### src/rtl/match_pkg.sv
// Shared types for the Pong match controller.
// State encodings double as the debug/display code on state_o.
package match_pkg;

    typedef enum logic [2:0] {
        IDLE      = 3'd0,
        SERVE     = 3'd1,
        PLAY      = 3'd2,
        PAUSED    = 3'd3,
        POINT     = 3'd4,
        GAME_WON  = 3'd5,
        GAME_OVER = 3'd6
    } match_state_t;

    function automatic int max_int(input int a, input int b);
        return (a > b) ? a : b;
    endfunction

endpackage

### src/rtl/phase_timer.sv
// Phase timer: counts enabled cycles since the last clear.
// done is registered and goes high once the count equals limit.
module phase_timer #(
    parameter int W = 26
) (
    input  logic         clk,
    input  logic         reset,
    input  logic         clear,
    input  logic         enable,
    input  logic [W-1:0] limit,
    output logic         done
);

    logic [W-1:0] cnt_q, cnt_d;
    logic         done_q, done_d;

    always_comb begin
        cnt_d  = cnt_q;
        done_d = done_q;
        if (clear) begin
            cnt_d  = '0;
            done_d = (limit == '0);
        end else if (enable) begin
            cnt_d  = cnt_q + W'(1);
            done_d = ((cnt_q + W'(1)) == limit);
        end
    end

    always_ff @(posedge clk or negedge reset) begin
        if (!reset) begin
            cnt_q  <= '0;
            done_q <= 1'b0;
        end else begin
            cnt_q  <= cnt_d;
            done_q <= done_d;
        end
    end

    assign done = done_q;

endmodule

### src/rtl/match_controller.sv
// Pong match sequencer: serve, rally, point, pause, game win,
// level advance and match end, with registered strobes and buses.
module match_controller
    import match_pkg::*;
#(
    parameter int WIN_SCORE    = 7,
    parameter int SCORE_W      = 3,
    parameter int MAX_LEVEL    = 7,
    parameter int LEVEL_W      = 3,
    parameter int SERVE_CYCLES = 50_000_000,
    parameter int POINT_CYCLES = 25_000_000
) (
    input  logic               clk,
    input  logic               reset,
    input  logic               start,
    input  logic               run_en,
    input  logic               p1_point,
    input  logic               p2_point,
    output logic               game_on,
    output logic               round_rst_n,
    output logic [SCORE_W-1:0] p1_total,
    output logic [SCORE_W-1:0] p2_total,
    output logic [LEVEL_W-1:0] level,
    output logic               lvl_up,
    output logic               win,
    output logic               winner,
    output logic               match_over,
    output logic [2:0]         state_o
);

    localparam int TW = max_int($clog2(max_int(SERVE_CYCLES, POINT_CYCLES)), 1);
    localparam logic [TW-1:0]      SERVE_LIM = TW'(SERVE_CYCLES - 1);
    localparam logic [TW-1:0]      POINT_LIM = TW'(POINT_CYCLES - 1);
    localparam logic [SCORE_W-1:0] WIN       = SCORE_W'(WIN_SCORE);
    localparam logic [LEVEL_W-1:0] MAX_LVL   = LEVEL_W'(MAX_LEVEL);
    localparam logic [LEVEL_W-1:0] LVL_ONE   = LEVEL_W'(1);

    match_state_t       state_q, state_d;
    logic [SCORE_W-1:0] p1_q, p1_d, p2_q, p2_d;
    logic [LEVEL_W-1:0] level_q, level_d;
    logic game_on_q, game_on_d, round_rst_n_q, round_rst_n_d;
    logic lvl_up_q, lvl_up_d, win_q, win_d;
    logic winner_q, winner_d, match_over_q, match_over_d;

    logic          t_clear, t_en, t_done;
    logic [TW-1:0] t_limit;

    always_comb begin
        state_d  = state_q;
        p1_d     = p1_q;
        p2_d     = p2_q;
        level_d  = level_q;
        winner_d = winner_q;
        lvl_up_d = 1'b0;
        unique case (state_q)
            IDLE: if (start) state_d = SERVE;
            SERVE: if (run_en && t_done) state_d = PLAY;
            PLAY: begin
                // Pause wins over any point sampled in the same cycle.
                if (!run_en) begin
                    state_d = PAUSED;
                end else if (p1_point && p2_point) begin
                    state_d = SERVE;
                end else if (p1_point) begin
                    if (p1_q != WIN) p1_d = p1_q + SCORE_W'(1);
                    state_d = POINT;
                end else if (p2_point) begin
                    if (p2_q != WIN) p2_d = p2_q + SCORE_W'(1);
                    state_d = POINT;
                end
            end
            PAUSED: if (run_en) state_d = PLAY;
            POINT: begin
                if (t_done) begin
                    if (p1_q == WIN || p2_q == WIN) begin
                        state_d  = GAME_WON;
                        winner_d = (p1_q != WIN);
                    end else begin
                        state_d = SERVE;
                    end
                end
            end
            GAME_WON: begin
                if (level_q < MAX_LVL) begin
                    level_d  = level_q + LEVEL_W'(1);
                    lvl_up_d = 1'b1;
                    p1_d     = '0;
                    p2_d     = '0;
                    state_d  = SERVE;
                end else begin
                    state_d = GAME_OVER;
                end
            end
            GAME_OVER: begin
                if (start) begin
                    level_d = LVL_ONE;
                    p1_d    = '0;
                    p2_d    = '0;
                    state_d = SERVE;
                end
            end
            default: state_d = IDLE;
        endcase
        game_on_d     = (state_d == PLAY);
        win_d         = (state_d == GAME_WON);
        match_over_d  = (state_d == GAME_OVER);
        round_rst_n_d = !(state_d == SERVE && state_q != SERVE);
    end

    // Limit follows the next state so done is ready right after entry.
    assign t_clear = (state_d != state_q);
    assign t_en    = (state_q == SERVE && run_en) || (state_q == POINT);
    assign t_limit = (state_d == POINT) ? POINT_LIM : SERVE_LIM;

    phase_timer #(.W(TW)) u_timer (
        .clk    (clk),
        .reset  (reset),
        .clear  (t_clear),
        .enable (t_en),
        .limit  (t_limit),
        .done   (t_done)
    );

    always_ff @(posedge clk or negedge reset) begin
        if (!reset) begin
            state_q       <= IDLE;
            p1_q          <= '0;
            p2_q          <= '0;
            level_q       <= LVL_ONE;
            game_on_q     <= 1'b0;
            round_rst_n_q <= 1'b1;
            lvl_up_q      <= 1'b0;
            win_q         <= 1'b0;
            winner_q      <= 1'b0;
            match_over_q  <= 1'b0;
        end else begin
            state_q       <= state_d;
            p1_q          <= p1_d;
            p2_q          <= p2_d;
            level_q       <= level_d;
            game_on_q     <= game_on_d;
            round_rst_n_q <= round_rst_n_d;
            lvl_up_q      <= lvl_up_d;
            win_q         <= win_d;
            winner_q      <= winner_d;
            match_over_q  <= match_over_d;
        end
    end

    assign state_o     = state_q;
    assign game_on     = game_on_q;
    assign round_rst_n = round_rst_n_q;
    assign p1_total    = p1_q;
    assign p2_total    = p2_q;
    assign level       = level_q;
    assign lvl_up      = lvl_up_q;
    assign win         = win_q;
    assign winner      = winner_q;
    assign match_over  = match_over_q;

endmodule

### config.mk
export PLATFORM = asap7
export DESIGN_NAME = match_controller
export DESIGN_NICKNAME = d
export VERILOG_FILES = /design/src/rtl/match_pkg.sv /design/src/rtl/phase_timer.sv /design/src/rtl/match_controller.sv
export SDC_FILE = /design/constraint.sdc
export NUM_CORES = 1
export LEC_CHECK = 0
export BUFFER_PORTS_ARGS = -buffer_cell BUFx2_ASAP7_75t_R
export CORE_AREA = 2 2 13 11
export CORNER = WC
export DETAILED_ROUTE_END_ITERATION = 16
export DIE_AREA = 0 0 15 13
export PLACE_DENSITY = 0.63
export SLEW_MARGIN = 20
export SYNTH_ARGS = -nofsm -noshare
export SYNTH_HDL_FRONTEND = slang
export SYNTH_SLANG_ARGS = --single-unit
### constraint.sdc
# times in ps, capacitances in fF
create_clock -name clk -period 745 [get_ports clk]
set_input_delay 0 -clock clk [delete_from_list [all_inputs] [get_ports clk]]
set_output_delay 0 -clock clk [all_outputs]
set_load 3 [all_outputs]
### asap7_excerpts/config.mk
# From asap7/config.mk (excerpt)
# The design's config.mk overrides what is set with ?=.
export DONT_USE_CELLS          = *x1p*_ASAP7* *xp*_ASAP7*
export DONT_USE_CELLS          += SDF* ICG*
export IO_PLACER_H             ?= M4
export IO_PLACER_V             ?= M5
export PLACE_DENSITY ?= 0.60
export MIN_ROUTING_LAYER       ?= M2
export MIN_CLK_ROUTING_LAYER   ?= M4
export MAX_ROUTING_LAYER       ?= M7
### asap7_excerpts/tech.lef
# From asap7/lef/asap7_tech_1x_201209.lef (excerpt)
LAYER M2
  TYPE ROUTING ;
  DIRECTION HORIZONTAL ;
  WIDTH 0.018 ;
  PITCH 0.045 0.036 ;
END M2
LAYER M3
  TYPE ROUTING ;
  DIRECTION VERTICAL ;
  PITCH 0.036 ;
  WIDTH 0.018 ;
END M3
LAYER M4
  TYPE ROUTING ;
  DIRECTION HORIZONTAL ;
  PITCH 0.048 ;
  WIDTH 0.024 ;
END M4
LAYER M5
  TYPE ROUTING ;
  DIRECTION VERTICAL ;
  PITCH 0.048 ;
  WIDTH 0.024 ;
END M5
LAYER M6
  TYPE ROUTING ;
  DIRECTION HORIZONTAL ;
  PITCH 0.064 ;
  WIDTH 0.032 ;
END M6
LAYER M7
  TYPE ROUTING ;
  DIRECTION VERTICAL ;
  PITCH 0.064 ;
  WIDTH 0.032 ;
  TYPE ROUTING ;
  DIRECTION VERTICAL ;
END M7
# From asap7/lef/asap7sc7p5t_28_R_1x_220121a.lef (excerpt)
SITE asap7sc7p5t
  CLASS CORE ;
  SIZE 0.054 BY 0.270 ;
END asap7sc7p5t
### asap7_excerpts/setRC.tcl
# From asap7/setRC.tcl (excerpt)
# kohm/um and fF/um, for estimates until the routed wires are extracted.
set_layer_rc -layer M2 -resistance 4.62311E-02 -capacitance 1.84542E-01
set_layer_rc -layer M3 -resistance 3.63251E-02 -capacitance 1.53955E-01
set_layer_rc -layer M4 -resistance 2.03083E-02 -capacitance 1.89434E-01
set_layer_rc -layer M5 -resistance 1.93005E-02 -capacitance 1.71593E-01
set_layer_rc -layer M6 -resistance 1.18619E-02 -capacitance 1.76146E-01
set_layer_rc -layer M7 -resistance 1.25311E-02 -capacitance 1.47030E-01
set_wire_rc -signal -resistance 3.23151E-02 -capacitance 1.73323E-01
set_wire_rc -clock -resistance 5.13971E-02 -capacitance 1.44549E-01
### asap7_excerpts/cells.lib
/* Excerpt of the cell library that the flow read, with its values unchanged. Cells: for some kinds
   of gate, the type with the most instances after synthesis of the first run. It also covers part
   of the worst setup path after synthesis of the first run. Some of that path's arcs have their
   delay table, in full. Units and nominal conditions, the same in each file, are given once.
   Everything else is left out. */
/* asap7/lib/NLDM/asap7sc7p5t_INVBUF_RVT_SS_nldm_220122.lib.gz */
library (asap7sc7p5t_INVBUF_RVT_SS_nldm_211120) {
  delay_model : table_lookup;
  capacitive_load_unit (1,ff);
  leakage_power_unit : "1pW";
  time_unit : "1ps";
  voltage_unit : "1V";
  input_threshold_pct_fall : 50;
  input_threshold_pct_rise : 50;
  nom_temperature : 100;
  nom_voltage : 0.63;
  output_threshold_pct_fall : 50;
  output_threshold_pct_rise : 50;
  slew_lower_threshold_pct_fall : 10;
  slew_lower_threshold_pct_rise : 10;
  slew_upper_threshold_pct_fall : 90;
  slew_upper_threshold_pct_rise : 90;
  operating_conditions (PVT_0P63V_100C) {
    process : 1;
    temperature : 100;
    voltage : 0.63;
  }
  lu_table_template (delay_template_7x7_x1) {
    variable_1 : input_net_transition;
    variable_2 : total_output_net_capacitance;
  }
  cell (BUFx6f_ASAP7_75t_R) {
    area : 0.1458;
    pin (Y) {
      direction : output;
      function : "A";
      timing () {
        related_pin : "A";
        timing_sense : positive_unate;
        timing_type : combinational;
        cell_fall (delay_template_7x7_x1) {
          index_1 ("5, 10, 20, 40, 80, 160, 320");
          index_2 ("2.88, 5.76, 11.52, 23.04, 46.08, 92.16, 184.32");
          values ( \
            "23.4347, 26.8166, 32.4494, 42.4492, 61.4884, 99.0754, 174.014", \
            "25.3251, 28.6431, 34.2268, 44.2316, 63.2571, 100.827, 175.808", \
            "28.8082, 32.1925, 37.8381, 47.8333, 66.8814, 104.484, 179.415", \
            "35.6888, 39.0962, 44.7122, 54.6717, 73.7153, 111.175, 186.126", \
            "45.8207, 49.4843, 55.4354, 65.6246, 84.6795, 122.125, 197.015", \
            "59.1864, 63.2342, 69.599, 80.1976, 99.4632, 136.81, 211.456", \
            "76.2117, 80.7925, 87.8708, 99.0524, 118.571, 156.154, 230.7" \
          );
        }
      }
    }
    pin (A) {
      direction : input;
      capacitance : 1.11924;
    }
  }
  cell (INVx1_ASAP7_75t_R) {
    area : 0.04374;
    leakage_power () {
      value : 707.158;
    }
    pin (Y) {
      direction : output;
      function : "!A";
    }
    pin (A) {
      direction : input;
      capacitance : 0.578766;
    }
  }
}
/* asap7/lib/NLDM/asap7sc7p5t_SEQ_RVT_SS_nldm_220123.lib */
library (asap7sc7p5t_SEQ_RVT_SS_nldm_220123) {
  lu_table_template (delay_template_7x7) {
    variable_1 : input_net_transition;
    variable_2 : total_output_net_capacitance;
  }
  cell (DFFASRHQNx1_ASAP7_75t_R) {
    area : 0.37908;
    leakage_power () {
      value : 4004.39;
    }
    pin (QN) {
      direction : output;
      function : "IQN";
      timing () {
        related_pin : "CLK";
        timing_sense : non_unate;
        timing_type : rising_edge;
        cell_fall (delay_template_7x7) {
          index_1 ("5, 10, 20, 40, 80, 160, 320");
          index_2 ("0.72, 1.44, 2.88, 5.76, 11.52, 23.04, 46.08");
          values ( \
            "80.3453, 89.6984, 103.894, 124.444, 157.11, 215.258, 327.35", \
            "82.1774, 91.5516, 105.75, 126.286, 158.988, 217.08, 329.112", \
            "85.879, 95.2297, 109.433, 129.978, 162.66, 220.817, 332.963", \
            "92.7843, 102.134, 116.347, 136.878, 169.595, 227.733, 339.94", \
            "103.8, 113.186, 127.4, 147.952, 180.674, 238.76, 350.848", \
            "119.48, 128.851, 143.06, 163.615, 196.357, 254.443, 366.515", \
            "141.763, 151.05, 165.217, 185.76, 218.484, 276.574, 388.898" \
          );
        }
      }
    }
    pin (CLK) {
      direction : input;
      capacitance : 0.433982;
    }
    pin (D) {
      direction : input;
      capacitance : 0.527811;
    }
    pin (RESETN) {
      direction : input;
      capacitance : 0.704025;
    }
    pin (SETN) {
      direction : input;
      capacitance : 1.02641;
    }
    ff (IQN,IQNN) {
      clear : "!SETN";
      clocked_on : "CLK";
      next_state : "!D";
      preset : "!RESETN";
    }
  }
}
/* asap7/lib/NLDM/asap7sc7p5t_SIMPLE_RVT_SS_nldm_211120.lib.gz */
library (asap7sc7p5t_SIMPLE_RVT_SS_nldm_211120) {
  cell (AND3x1_ASAP7_75t_R) {
    area : 0.08748;
    leakage_power () {
      value : 1507.8;
    }
    pin (Y) {
      direction : output;
      function : "(A * B * C)";
    }
    pin (A) {
      direction : input;
      capacitance : 0.548668;
    }
    pin (B) {
      direction : input;
      capacitance : 0.511133;
    }
    pin (C) {
      direction : input;
      capacitance : 0.510343;
    }
  }
  cell (NOR2x1_ASAP7_75t_R) {
    area : 0.08748;
    leakage_power () {
      value : 1352.53;
    }
    pin (Y) {
      direction : output;
      function : "(!A * !B)";
    }
    pin (A) {
      direction : input;
      capacitance : 0.940205;
    }
    pin (B) {
      direction : input;
      capacitance : 0.955654;
    }
  }
}
# The excerpt's cells in the synthesized netlist of the first run
synth_cell_usage:
  columns: ["cell_type", "n", "total_area_um2"]
  rows:
  - ["DFFASRHQNx1", 45, 17.059]
  - ["INVx1", 32, 1.400]
  - ["NOR2x1", 20, 1.750]
  - ["AND3x1", 19, 1.662]
  - ["BUFx6f", 2, 0.292]
  - ["other types (26)", 189, 20.077]
  - ["all cells", 307, 42.238]

# Worst setup path after synthesis of the first run, arc by arc
# OpenSTA, ideal clock, no wires.
synth_launch:
  path_kind: "reg-to-reg"
  launch_clock_arrival_ps: 0.0
synth_arcs:
  columns: ["cell_type", "pins", "edges", "in_slew_ps", "load_fF", "arc_delay_ps", "out_arrival_ps"]
  rows:
  - ["DFFASRHQNx1", "CLK -> QN", "rise -> fall", 0.0, 2.86, 101.9, 101.9]
  - ["OR5x1", "D -> Y", "fall -> fall", 59.9, 1.12, 82.7, 184.5]
  - ["BUFx6f", "A -> Y", "fall -> fall", 30.9, 7.00, 37.2, 221.7]
  - ["OR4x1", "B -> Y", "fall -> fall", 19.4, 1.12, 59.6, 281.3]
  - ["BUFx6f", "A -> Y", "fall -> fall", 27.1, 6.98, 35.9, 317.2]
  - ["OR4x1", "C -> Y", "fall -> fall", 19.2, 2.39, 71.5, 388.6]
  - ["AND2x2", "B -> Y", "fall -> fall", 40.0, 0.43, 37.7, 426.3]
  - ["OR5x1", "D -> Y", "fall -> fall", 12.5, 0.49, 68.8, 495.2]
  - ["OR2x2", "B -> Y", "fall -> fall", 23.5, 0.87, 37.8, 533.0]
  - ["OAI21x1", "A2 -> Y", "fall -> rise", 14.9, 0.53, 16.4, 549.4]
synth_capture:
  t_arrival_ps: 549.4
  t_required_ps: 708.7
  setup_slack_ps: 159.2

==> Implementation_results.wiki, run 1 <==
{| class="wikitable"
! Metric !! Value
|-
| Antenna diodes || 0
|-
| Data arrival at the endpoint of the critical path || slightly below 700 ps
|-
| Overall Global Routing Usage || 0.0510
|-
| 1st-iter DRT viols || around 100
|-
| Clock insertion delay at the later pin of the skew report || 82 ps
|-
| Area share of the largest cell type after synthesis || 0.404
|-
| Startpoint Class || flip-flop
|-
| Post-layout total power || 175 uW
|-
| Initial core utilization || 0.448
|-
| Routed wire per std cell || approximately 1.9 um
|-
| Total number of yosys warnings || 1
|-
| Cells after Synth || 307
|-
| Maximum frequency from static timing analysis || 1600 MHz
|-
| Clock tree from TritonCTS || built
|-
| Number of pins exceeding their max-slew limit in the final report || 0
|-
| Floorplan die area || approximately 200 sq um
|-
| Sort of element at the end of the critical path || flip-flop
|-
| Critical Setup Path Class || reg2reg
|-
| Share of final-layout standard cells stronger than drive strength 1 || 0.280
|-
| Clock buffers created by TritonCTS || 5
|-
| WL final || slightly above 800 um
|-
| Die height || 13 um
|-
| Power density of the placed cells || between 3000 and 4000 nW/um^2
|-
| Path class of the lowest-slack min-delay path || in2reg
|-
| Post-Syn Area per Cell || 0.138 sq um
|-
| Pin count of the biggest net entering global routing || 24
|-
| Run status || finished, final reports clean
|-
| Cells resized by post-CTS repair || 0
|-
| Most frequently used cell type in the post-synthesis netlist || DFFASRHQNx1_ASAP7_75t_R
|-
| Worst-case clock skew || 6.07 ps
|-
| Synthesized flop and latch total || 45
|-
| Clock root cell || BUFx4_ASAP7_75t_R
|-
| Via count of the routed design || 2,959
|-
| Dominant register cell in the synthesized netlist || DFFASRHQNx1_ASAP7_75t_R
|-
| Slew @ Worst Pin || 176 ps
|-
| Number of placed I/O pins || 24
|-
| Area of the core region || 94.2 sq um
|-
| Mapped Area || 42.2 sq um
|-
| Req. time, crit path || 797 ps
|-
| Reported net switching power || 79.7 uW
|-
| Wire length of the first global-routing pass || 1.31 mm
|-
| Yosys cell types || 31
|-
| Sink count of the clock tree || 45
|-
| Unrepaired setup endpoints after global routing || false
|-
| Final Critical Period || 624 ps
|-
| H-tree depth reported by CTS || 2
|-
| Post-synth ARST share || 1.00
|-
| Final global-route overflow total || 0
|-
| Clock-pin transition on the worst setup and hold timing paths || 38 ps
|-
| Clk network pwr share || 0.183
|-
| Area Overhead vs Synth || 13.4%
|-
| Top post-synthesis cells by count || 45 x DFFASRHQNx1_ASAP7_75t_R, 32 x INVx1_ASAP7_75t_R, 20 x NOR2x1_ASAP7_75t_R
|-
| Sequential-to-total area share from yosys stat || 0.404
|-
| Share of total power consumed by net switching || 0.454
|-
| Vias in the first global route || 2,610
|-
| Reg power frac || 0.339
|-
| DPL Wire Length || 618 um
|-
| Headroom to the max-slew limit || 0.449
|-
| Total leakage power || 493 nW
|-
| Largest cells by area after synthesis || DFFASRHQNx1_ASAP7_75t_R 40%, OAI21x1_ASAP7_75t_R 5.0%, XNOR2x2_ASAP7_75t_R 4.9%
|-
| NumNets Final || 380
|-
| Summed negative setup slack over all endpoints || 0 ps
|-
| Combinational cell fraction of total power || 0.478
|-
| Global placer's final weighted congestion || ~0.56
|-
| Internal power of the cells || 95.3 uW
|-
| Setup violations, final || 0
|-
| Drt via density || approximately 6.7
|-
| Row count || 32
|-
| Number of maximum-capacitance constraint violations || 0
|-
| Remaining design rule violation count || 0
|-
| Final antenna-violating net count || 0
|-
| Post-CTS Setup Repair Bufs || 0
|-
| Pre-Repair DR Iteration Count || 3
|-
| CTS max path bufs || 2
|-
| Hold Fails Final Rpt || 0
|-
| Cell type with the largest total area after synthesis || DFFASRHQNx1_ASAP7_75t_R
|-
| Number of buffer cells added on primary ports || 23
|-
| Maximum ir drop on the vdd rail || around 0.0018 V
|-
| Die span in x || 15 um
|-
| Highest fanout seen on the critical path || 16
|-
| Final worst-path cycle share || 0.837
|}
[logic make-up after synthesis]
| group | after synthesis | share of synthesized area |
|---|---|---|
| xor gates and xnor gates | 20 | 0.0766 |
| DFF | 45 | 0.404 |
| AOI/OAI and AO/OA | 53 | 0.139 |
| other | 1 | 0.00104 |
| and+or+nand+nor | 137 | 0.310 |
| buffers and inverters | 51 | 0.0690 |
[layout by cell type (no fill, tap or decap), types with 2 or more instances in the layout]
| cell type | netlist | layout |
|---|---|---|
| NOR2x1_ASAP7_75t_R | 20 | 20 |
| BUFx4_ASAP7_75t_R | 0 | 5 |
| XOR2x2_ASAP7_75t_R | 5 | 5 |
| AND4x1_ASAP7_75t_R | 7 | 7 |
| OR3x1_ASAP7_75t_R | 19 | 19 |
| OA21x2_ASAP7_75t_R | 9 | 9 |
| AO21x1_ASAP7_75t_R | 11 | 11 |
| NAND2x1_ASAP7_75t_R | 14 | 14 |
| AOI21x1_ASAP7_75t_R | 5 | 5 |
| NOR3x1_ASAP7_75t_R | 5 | 5 |
| BUFx2_ASAP7_75t_R | 16 | 34 |
| XNOR2x1_ASAP7_75t_R | 2 | 2 |
| TIEHIx1_ASAP7_75t_R | 1 | 45 |
| XNOR2x2_ASAP7_75t_R | 13 | 13 |
| OR5x1_ASAP7_75t_R | 10 | 10 |
| AND3x1_ASAP7_75t_R | 19 | 19 |
| INVx1_ASAP7_75t_R | 32 | 32 |
| OR2x2_ASAP7_75t_R | 13 | 13 |
| OR4x1_ASAP7_75t_R | 15 | 15 |
| OAI21x1_ASAP7_75t_R | 18 | 18 |
| AND2x2_ASAP7_75t_R | 12 | 12 |
| OA211x2_ASAP7_75t_R | 5 | 5 |
| DFFASRHQNx1_ASAP7_75t_R | 45 | 45 |
| AO32x1_ASAP7_75t_R | 2 | 2 |
[path summary, 6_finish.rpt]
kind	start	end	slack (ps)	cells after the start
worst min register to register	level[2]	level[2]	94	1
worst max-delay path	state_o[2]	u_timer.cnt_q[22]	121	8
worst max register to register	state_o[2]	u_timer.cnt_q[22]	121	8
worst min-delay path	start	level[2]	4	5
max in group asynchronous	reset	round_rst_n	654	4
min in group asynchronous	reset	p2_total[2]	6	4
[stage by stage]
step | hold slack, ps | utilization | setup WS [ps] | instance area, sq um | instances
after floorplan | -42.8 | - | 159 | 44.2 | 351
after global placement | 28.9 | 0.494 | 133 | 46.6 | 424
after detailed placement | 27.5 | 0.494 | 129 | 46.6 | 424
after CTS | 2.60 | 0.508 | 125 | 47.9 | 439
after global routing | 4.45 | 0.508 | 91.1 | 47.9 | 439
final | 4.36 | 0.508 | 121 | 47.9 | 439
[state kept, by name, indices dropped and copies added (netlist names)]
register / flops
p2_total: 3
win: 1
game_on: 1
lvl_up: 1
u_timer.done: 1
round_rst_n: 1
level: 3
u_timer.cnt_q: 26
winner: 1
state_o: 3
p1_total: 3
match_over: 1
[cell type report]
cell class	count	area, sq um
Fill cell	525	46.3
Multi-Input combinational cell	210	22.2
Sequential cell	45	17.1
Timing Repair Buffer	34	2.49
Tie cell	45	1.97
Tap cell	64	1.87
Inverter	33	1.46
Clock buffer	7	0.758
Clock inverter	1	0.0729
[routing by layer]
layer,up-vias,wire length [um],track usage
M7,-,0,0
M2,1648,371,0.133
M3,153,362,0.0900
M6,0,0,0
M1,1140,-,-
M5,0,10,0.00817
M4,18,68,0.0170
[critical path, cell delays in order (launching register included)]
cell	delay (ps)
DFFASRHQNx1_ASAP7_75t_R	148
INVx1_ASAP7_75t_R	77
AND3x1_ASAP7_75t_R	73
AOI21x1_ASAP7_75t_R	57
BUFx3_ASAP7_75t_R	71
OR3x1_ASAP7_75t_R	64
OR2x2_ASAP7_75t_R	46
XNOR2x1_ASAP7_75t_R	33
NOR2x1_ASAP7_75t_R	17
[what timing repair did]
item                       4_1_cts  5_1_grt
hold buffers                     7        0
hold endpoints to repair        25        0
setup endpoints to repair        0        0
[power groups by stage]
stage	sequential (mW)	combinational, mW	clock [mW]
floorplan	0.0574	0.0717	0
global placement	0.0602	0.0834	0
detailed placement	0.0603	0.0835	0
CTS	0.0592	0.0850	0.0325
global route	0.0601	0.0887	0.0342
finish	0.0594	0.0839	0.0321
(Power assumes the default switching activity.)
==> run 2, diff against run 1 <==
PLACE_DENSITY = 0.65   (was 0.63)
clock period = 540 ps   (was 745 ps; I/O delays follow)
==> run 2 against run 1 <==
  * Core utilization grew 3.1 points
  * Die area is the same
  * Non-clock buffer count grew 36
  * Flip-flop and latch count is the same
  * Setup slack lost 110 ps
  * Sequential share of layout area shrank 2.1 points
  * Power grew 48%
  * Via count grew 6.2%
  * Routed wire length grew 2.5%
  * Cell count grew 8.2%
==> Implementation_results.wiki, run 2 (synthesis results as in run 1) <==
{| class="wikitable"
! Metric !! Value
|-
| 1st-iter DRT viols || 64 (-37%)
|-
| Path class of the lowest-slack min-delay path || in2reg
|-
| Global placer's final weighted congestion || 0.568 (+1.5%)
|-
| Delay of the slowest cell on the worst path || 97 ps (-51 ps)
|-
| Clock tree from TritonCTS || built
|-
| CP max-delay cell || DFFASRHQNx1_ASAP7_75t_R
|-
| Number of pins exceeding their max-slew limit in the final report || 0 (unchanged)
|-
| Reg power frac || 0.300 (-0.039)
|-
| Combinational cell fraction of total power || 0.508 (+0.030)
|-
| Setup slack, reg-to-reg || 9 ps (-113 ps)
|-
| Number of buffers and inverters on the critical path || 1 (-1)
|-
| Max reg flops || 26 (unchanged)
|-
| Slack of the critical path || 8.72 ps (-113 ps)
|-
| H-tree depth reported by CTS || 2 (unchanged)
|-
| Reg-to-reg endpoint || u_timer.done
|-
| Number of buffer cells added on primary ports || 23 (unchanged)
|-
| Antenna diodes || 0 (unchanged)
|-
| Final antenna-violating net count || 0 (unchanged)
|-
| Headroom to the max-slew limit || 0.436 (-0.0128)
|-
| Critical Setup Path Class || reg2reg
|-
| Unrepaired setup endpoints after global routing || false
|-
| Maximum ir drop on the vdd rail || 0.00216 V (+23%)
|-
| Place WS || 3.16 ps (-126 ps)
|-
| Worst-case clock skew || 5.42 ps (-0.650 ps)
|-
| CTS max path bufs || 2 (unchanged)
|-
| Run status || finished, final reports clean
|-
| Sink count of the clock tree || 45 (unchanged)
|-
| Die span in x || 15 um (unchanged)
|-
| Filler Cell Count || 517 (-1.5%)
|-
| Largest reg by FF count || u_timer.cnt_q
|-
| Summed negative setup slack over all endpoints || 0 ps (unchanged)
|-
| Reported net switching power || 111 uW (+39%)
|-
| Hold Fails Final Rpt || 0 (unchanged)
|-
| Reg-to-reg critical path startpoint || u_timer.cnt_q[1]
|-
| Depth of the worst hold-timing path || 5 (unchanged)
|-
| Pin count of the biggest net entering global routing || 27 (+13%)
|-
| Final Critical Period || 531 ps (-92.4 ps)
|-
| M2 Wirelength || 358 um (-3.5%)
|-
| Total M3 wirelength after detailed routing || 372 um (+2.8%)
|-
| NumNets Final || 416 (+9.5%)
|-
| Endpoint with the worst hold slack || level[1]
|-
| Slew @ Worst Pin || 180 ps (+4.08 ps)
|-
| Routed wire per std cell || 1.75 um (-5.3%)
|-
| Total leakage power || 553 nW (+12%)
|-
| Share of total power consumed by net switching || 0.427 (-0.0275)
|-
| Area of the core region || 94.2 sq um (unchanged)
|-
| Overall Global Routing Usage || 0.0533 (+0.00234)
|-
| Detailed-routed wire length on M4 || 82 um (+21%)
|-
| Worst Hold Slack || 4.13 ps (-0.227 ps)
|-
| Highest fanout seen on the critical path || 5 (-11)
|-
| Share of final-layout standard cells stronger than drive strength 1 || 0.345 (+0.0655)
|-
| Count of cells along the worst register-to-register path || 8 (unchanged)
|-
| Area Overhead vs Synth || 20.4%
|-
| Number of maximum-capacitance constraint violations || 0 (unchanged)
|-
| Drt via density || 6.61 (-1.9%)
|-
| Wire length of the first global-routing pass || 1.36 mm (+3.8%)
|-
| Post-layout total power || 260 uW (+48%)
|-
| Gate family responsible for the most delay along the worst path || simple AND/OR/NAND/NOR gates
|-
| Sort of element at the end of the critical path || flip-flop
|-
| Die height || 13 um (unchanged)
|-
| Hold Path Origin || start
|-
| Final design utilization || 0.539 (+0.0313)
|-
| Row count || 32 (unchanged)
|-
| Setup violations, final || 0 (unchanged)
|-
| Power density of the placed cells || 5120 nW/um^2 (+40%)
|-
| Commonest non-fill, non-tap cells in the layout || 62 x BUFx2_ASAP7_75t_R, 45 x DFFASRHQNx1_ASAP7_75t_R, 45 x TIEHIx1_ASAP7_75t_R
|-
| Final worst-path cycle share || 0.984 (+0.147)
|-
| Internal power of the cells || 149 uW (+56%)
|-
| Maximum frequency from static timing analysis || 1880 MHz (+17%)
|-
| Clock insertion delay at the later pin of the skew report || 82 ps (about the same)
|-
| Cell breakdown of the critical path || OR5x1 -> BUFx3 -> OR2x2 -> OR4x1 -> XOR2x2 -> OR5x1 -> OR2x2 -> OAI21x1
|-
| Clock root cell || BUFx4_ASAP7_75t_R
|-
| Initial core utilization || 0.448 (unchanged)
|-
| Req. time, crit path || 598 ps (-199 ps)
|-
| Clk network pwr share || 0.193 (+0.010)
|-
| Data arrival at the endpoint of the critical path || 590 ps (-86 ps)
|-
| Via count of the routed design || 3,142 (+6.2%)
|-
| Vias in the first global route || 2,778 (+6.4%)
|-
| Top Metal Used || M5
|-
| Startpoint Class || flip-flop
|-
| WL final || 833 um (+2.5%)
|-
| Remaining design rule violation count || 0 (unchanged)
|-
| Clock buffers created by TritonCTS || 5 (unchanged)
|-
| Pre-Repair DR Iteration Count || 2 (-1)
|-
| Most common cell after layout, fill and taps aside || BUFx2_ASAP7_75t_R
|-
| Number of placed I/O pins || 24 (unchanged)
|-
| Final global-route overflow total || 0 (unchanged)
|-
| Clock-pin transition on the worst setup and hold timing paths || 37 ps (about the same)
|-
| DPL Wire Length || 647 um (+4.6%)
|-
| Floorplan die area || 195 sq um (unchanged)
|}
-- run 2: cell count changes in the layout (fill, tap and decap cells not counted) --
cell and change:
BUFx10_ASAP7_75t_R +2, BUFx2_ASAP7_75t_R +28, BUFx3_ASAP7_75t_R +7, BUFx5_ASAP7_75t_R +1, BUFx8_ASAP7_75t_R -1, INVx1_ASAP7_75t_R -1
INVx2_ASAP7_75t_R +1, INVx3_ASAP7_75t_R -1
-- run 2: metal layers --
metal,track usage,vias to the layer above
M1,-,1212
M2,0.136,1715
M3,0.0973,190
M4,0.0136,25
M5,0.0132,0
M6,0,0
M7,0,-
-- run 2: cell type report --
class | instances | area (sq um) | area share
flip-flops and latches | 45 | 17.1 | 0.336
repair buffers | 70 | 5.26 | 0.104
inverters | 33 | 1.47 | 0.0290
tie cells | 45 | 1.97 | 0.0387
multi-input cells | 210 | 22.2 | 0.437
well taps | 64 | 1.87 | 0.0367
clock buffers | 8 | 0.991 | 0.0195
-- run 2: timing repair --
action,in CTS,in global routing
hold endpoints to repair,29,0
hold buffers,10,0
setup buffers,0,3
resized for setup,0,6
setup endpoints to repair,0,27
-- run 2: metrics by stage --
stage	cells	cell area (sq um)
after CTS	472	50.5
after detailed placement	454	48.8
final	475	50.8
after global placement	454	48.8
after floorplan	351	44.2
after global routing	475	50.8
-- run 2: worst max path at each step --
stage | depth (start not counted) | startpoint | to
after floorplan | 9 | u_timer.cnt_q[0] | u_timer.done
after global placement | 8 | u_timer.cnt_q[4] | u_timer.done
after detailed placement | 8 | u_timer.cnt_q[4] | u_timer.done
after CTS | 8 | u_timer.cnt_q[4] | u_timer.done
after global routing | 7 | u_timer.cnt_q[1] | u_timer.done
final | 8 | u_timer.cnt_q[1] | u_timer.done
-- run 2: power groups by stage --
| stage | Clock [mW] | Combinational (mW) | Sequential [mW] |
|---|---|---|---|
| 3_5_place_dp | 0 | 0.130 | 0.0794 |
| 3_3_place_gp | 0 | 0.129 | 0.0793 |
| 6_report | 0.0502 | 0.132 | 0.0781 |
| 4_1_cts | 0.0512 | 0.132 | 0.0780 |
| 5_1_grt | 0.0536 | 0.139 | 0.0788 |
| 2_1_floorplan | 0 | 0.0988 | 0.0792 |
-- run 2: worst reg2reg max path, delay by kind of cell, from the launching register on --
| kind | cells | stage delay [ps] |
|---|---|---|
| flip-flops | 1 | 97 |
| AND/OR/NAND/NOR | 5 | 305 |
| XOR/XNOR | 1 | 45 |
| buffers and inverters | 1 | 45 |
| AO/OA/AOI/OAI | 1 | 17 |
==> run 3, diff against run 2 <==
BUFFER_PORTS_ARGS = unset   (was -buffer_cell BUFx2_ASAP7_75t_R)
CTS_BUF_LIST = BUFx16f_ASAP7_75t_R   (was unset)
DONT_BUFFER_PORTS = 1   (was unset)
PLACE_DENSITY = 0.62   (was 0.65)
==> run 3 against run 2 <==
  * Setup slack worse by 2.2 ps
  * Routed wire length is 0.48% higher
  * Hold slack lost 0.62 ps
  * Count of clock-buffer cells in the layout is 3 lower
  * Cell count down 4.0%
  * Flip-flop and latch count is the same
  * Sequential power about the same
  * Combinational power barely moved
  * Clock skew shrank 2.3 ps
  * Via count fell by 0.76%
  * Largest cell class unchanged
==> Implementation_results.wiki, run 3 (synthesis results as in run 1) <==
{| class="wikitable"
! Metric !! Value
|-
| Run status || finished, final reports clean
|-
| Maximum frequency from static timing analysis || 1870 MHz (-0.41%)
|-
| Number of maximum-capacitance constraint violations || 0 (unchanged)
|-
| Final antenna-violating net count || 0 (unchanged)
|-
| Number of buffers and inverters on the critical path || 0 (-1)
|-
| Placed standard-cell area || 47.7 sq um (-2.3%)
|-
| Hold Fails Final Rpt || 0 (unchanged)
|-
| Sink count of the clock tree || 45 (unchanged)
|-
| Drt via density || 6.84 (+3.4%)
|-
| Worst-case clock skew || 3.13 ps (-2.30 ps)
|-
| Share of final-layout standard cells stronger than drive strength 1 || 0.316 (-0.0292)
|-
| Row count || 32 (unchanged)
|-
| Slew @ Worst Pin || 114 ps (-66.5 ps)
|-
| Endpoint with the worst hold slack || match_over
|-
| Max reg flops || 26 (unchanged)
|-
| Area of the core region || 94.2 sq um (unchanged)
|-
| Path class of the lowest-slack min-delay path || in2reg
|-
| Area Overhead vs Synth || 19.6%
|-
| Data arrival at the endpoint of the critical path || 560 ps (-30 ps)
|-
| Reg-to-reg endpoint || u_timer.done
|-
| Number of pins exceeding their max-slew limit in the final report || 0 (unchanged)
|-
| Cell breakdown of the critical path || OR5x1 -> OR4x1 -> OR4x1 -> AND2x2 -> OR5x1 -> OR2x2 -> OAI21x1
|-
| Total leakage power || 555 nW (+0.25%)
|-
| Commonest non-fill, non-tap cells in the layout || 45 x DFFASRHQNx1_ASAP7_75t_R, 45 x TIEHIx1_ASAP7_75t_R, 42 x BUFx2_ASAP7_75t_R
|-
| CTS max path bufs || 2 (unchanged)
|-
| Die span in x || 15 um (unchanged)
|-
| Headroom to the max-slew limit || 0.644 (+0.208)
|-
| Number of buffer cells added on primary ports || 0 (-100%)
|-
| Floorplan die area || 195 sq um (unchanged)
|-
| Die height || 13 um (unchanged)
|-
| Setup violations, final || 0 (unchanged)
|-
| Pin count of the biggest net entering global routing || 46 (+70%)
|-
| Req. time, crit path || 566 ps (-32 ps)
|-
| Clock root cell || BUFx16f_ASAP7_75t_R
|-
| Power density of the placed cells || 5760 nW/um^2 (+12%)
|-
| Remaining design rule violation count || 0 (unchanged)
|-
| Pre-Repair DR Iteration Count || 2 (unchanged)
|-
| Count of cells along the worst register-to-register path || 7 (-1)
|-
| NumNets Final || 397 (-4.6%)
|-
| Vias in the first global route || 2,668 (-4.0%)
|-
| Clock tree from TritonCTS || built
|-
| Antenna diodes || 0 (unchanged)
|-
| Final Critical Period || 533 ps (+2.20 ps)
|-
| Routed wire per std cell || 1.84 um (+4.7%)
|-
| Hold Path Origin || start
|-
| Largest reg by FF count || u_timer.cnt_q
|-
| Highest fanout seen on the critical path || 4 (-1)
|-
| Maximum ir drop on the vdd rail || 0.00299 V (+38%)
|-
| Unrepaired setup endpoints after global routing || false
|-
| 1st-iter DRT viols || 63 (-1.6%)
|-
| Sort of element at the end of the critical path || flip-flop
|-
| CP max-delay cell || OR5x1_ASAP7_75t_R
|-
| Depth of the worst hold-timing path || 3 (-2)
|-
| Post-layout total power || 291 uW (+12%)
|-
| Final worst-path cycle share || 0.988 (+0.00407)
|-
| Gate family responsible for the most delay along the worst path || simple AND/OR/NAND/NOR gates
|-
| Clock-pin transition on the worst setup and hold timing paths || 17 ps (-20 ps)
|-
| Final cell area excluding filler cells || 50.5 sq um (-0.63%)
|-
| Initial core utilization || 0.448 (unchanged)
|-
| Number of placed I/O pins || 24 (unchanged)
|-
| Via count of the routed design || 3,118 (-0.76%)
|-
| Global placer's final weighted congestion || 0.578 (+1.7%)
|-
| Overall Global Routing Usage || 0.0516 (-0.00169)
|-
| DPL Wire Length || 636 um (-1.7%)
|-
| Clock buffers created by TritonCTS || 5 (unchanged)
|-
| Setup slack, reg-to-reg || 7 ps (-2 ps)
|-
| Wire length of the first global-routing pass || 1.32 mm (-2.6%)
|-
| Startpoint Class || flip-flop
|-
| Reg-to-reg critical path startpoint || u_timer.cnt_q[1]
|-
| Final global-route overflow total || 0 (unchanged)
|-
| Clock insertion delay at the later pin of the skew report || 56 ps (-26 ps)
|-
| Delay of the slowest cell on the worst path || 97 ps (about the same)
|-
| Critical Setup Path Class || reg2reg
|-
| H-tree depth reported by CTS || 2 (unchanged)
|-
| Final design utilization || 0.536 (-0.00340)
|-
| WL final || 837 um (+0.48%)
|}
## run 3: repair_timing
item                                   4_1_cts  5_1_grt
hold buffers                                 9        0
setup buffers                                0        1
setup endpoints to repair                    0        7
endpoints found under the hold margin       48        0
## run 3: cell type report
| class | count | area, sq um |
|---|---|---|
| fill | 488 | 43.7 |
| multi-input combinational | 210 | 22.2 |
| sequential | 45 | 17.1 |
| timing repair buffer | 51 | 4.05 |
| tie | 45 | 1.97 |
| tap | 64 | 1.87 |
| clock buffer | 5 | 1.60 |
| inverter | 33 | 1.49 |
| clock inverter | 3 | 0.262 |
## run 3: per-layer routing
layer | up-vias | wire [um] | track usage
M5 | 0 | 18 | 0.0109
M2 | 1746 | 369 | 0.132
M7 | - | 0 | 0
M4 | 18 | 83 | 0.0184
M3 | 179 | 365 | 0.0906
M6 | 0 | 0 | 0
M1 | 1175 | - | -
## run 3: worst max-delay path by stage
| stage | to | cells past startpoint | start |
|---|---|---|---|
| after floorplan | u_timer.done | 9 | u_timer.cnt_q[0] |
| after global placement | u_timer.done | 8 | u_timer.cnt_q[4] |
| after detailed placement | u_timer.done | 8 | u_timer.cnt_q[4] |
| after CTS | u_timer.done | 8 | u_timer.cnt_q[4] |
| after global routing | u_timer.done | 8 | u_timer.cnt_q[1] |
| final | u_timer.done | 7 | u_timer.cnt_q[1] |
## run 3: power by group
group | internal, mW | total (mW) | switching (mW)
clock network | 0.0523 | 0.0838 | 0.0316
logic | 0.0508 | 0.129 | 0.0778
registers | 0.0686 | 0.0782 | 0.00951
total | 0.172 | 0.291 | 0.119
## run 3: through the flow
step           TNS, ps  setup slack (ps)  hold slack, ps  cells
2_1_floorplan     -112             -42.8           -42.8    351
5_1_grt              0              1.03            5.48    456
3_5_place_dp         0            0.0430           -36.9    438
3_3_place_gp         0              5.32           -36.6    438
4_1_cts              0             0.199            1.77    455
6_report             0              6.52            3.50    456
## run 3: worst reg2reg max path: cells and delay by family, from the launching register on
kind,cells,stage delay [ps]
flops,1,89
simple gates,6,397
compound gates,1,18
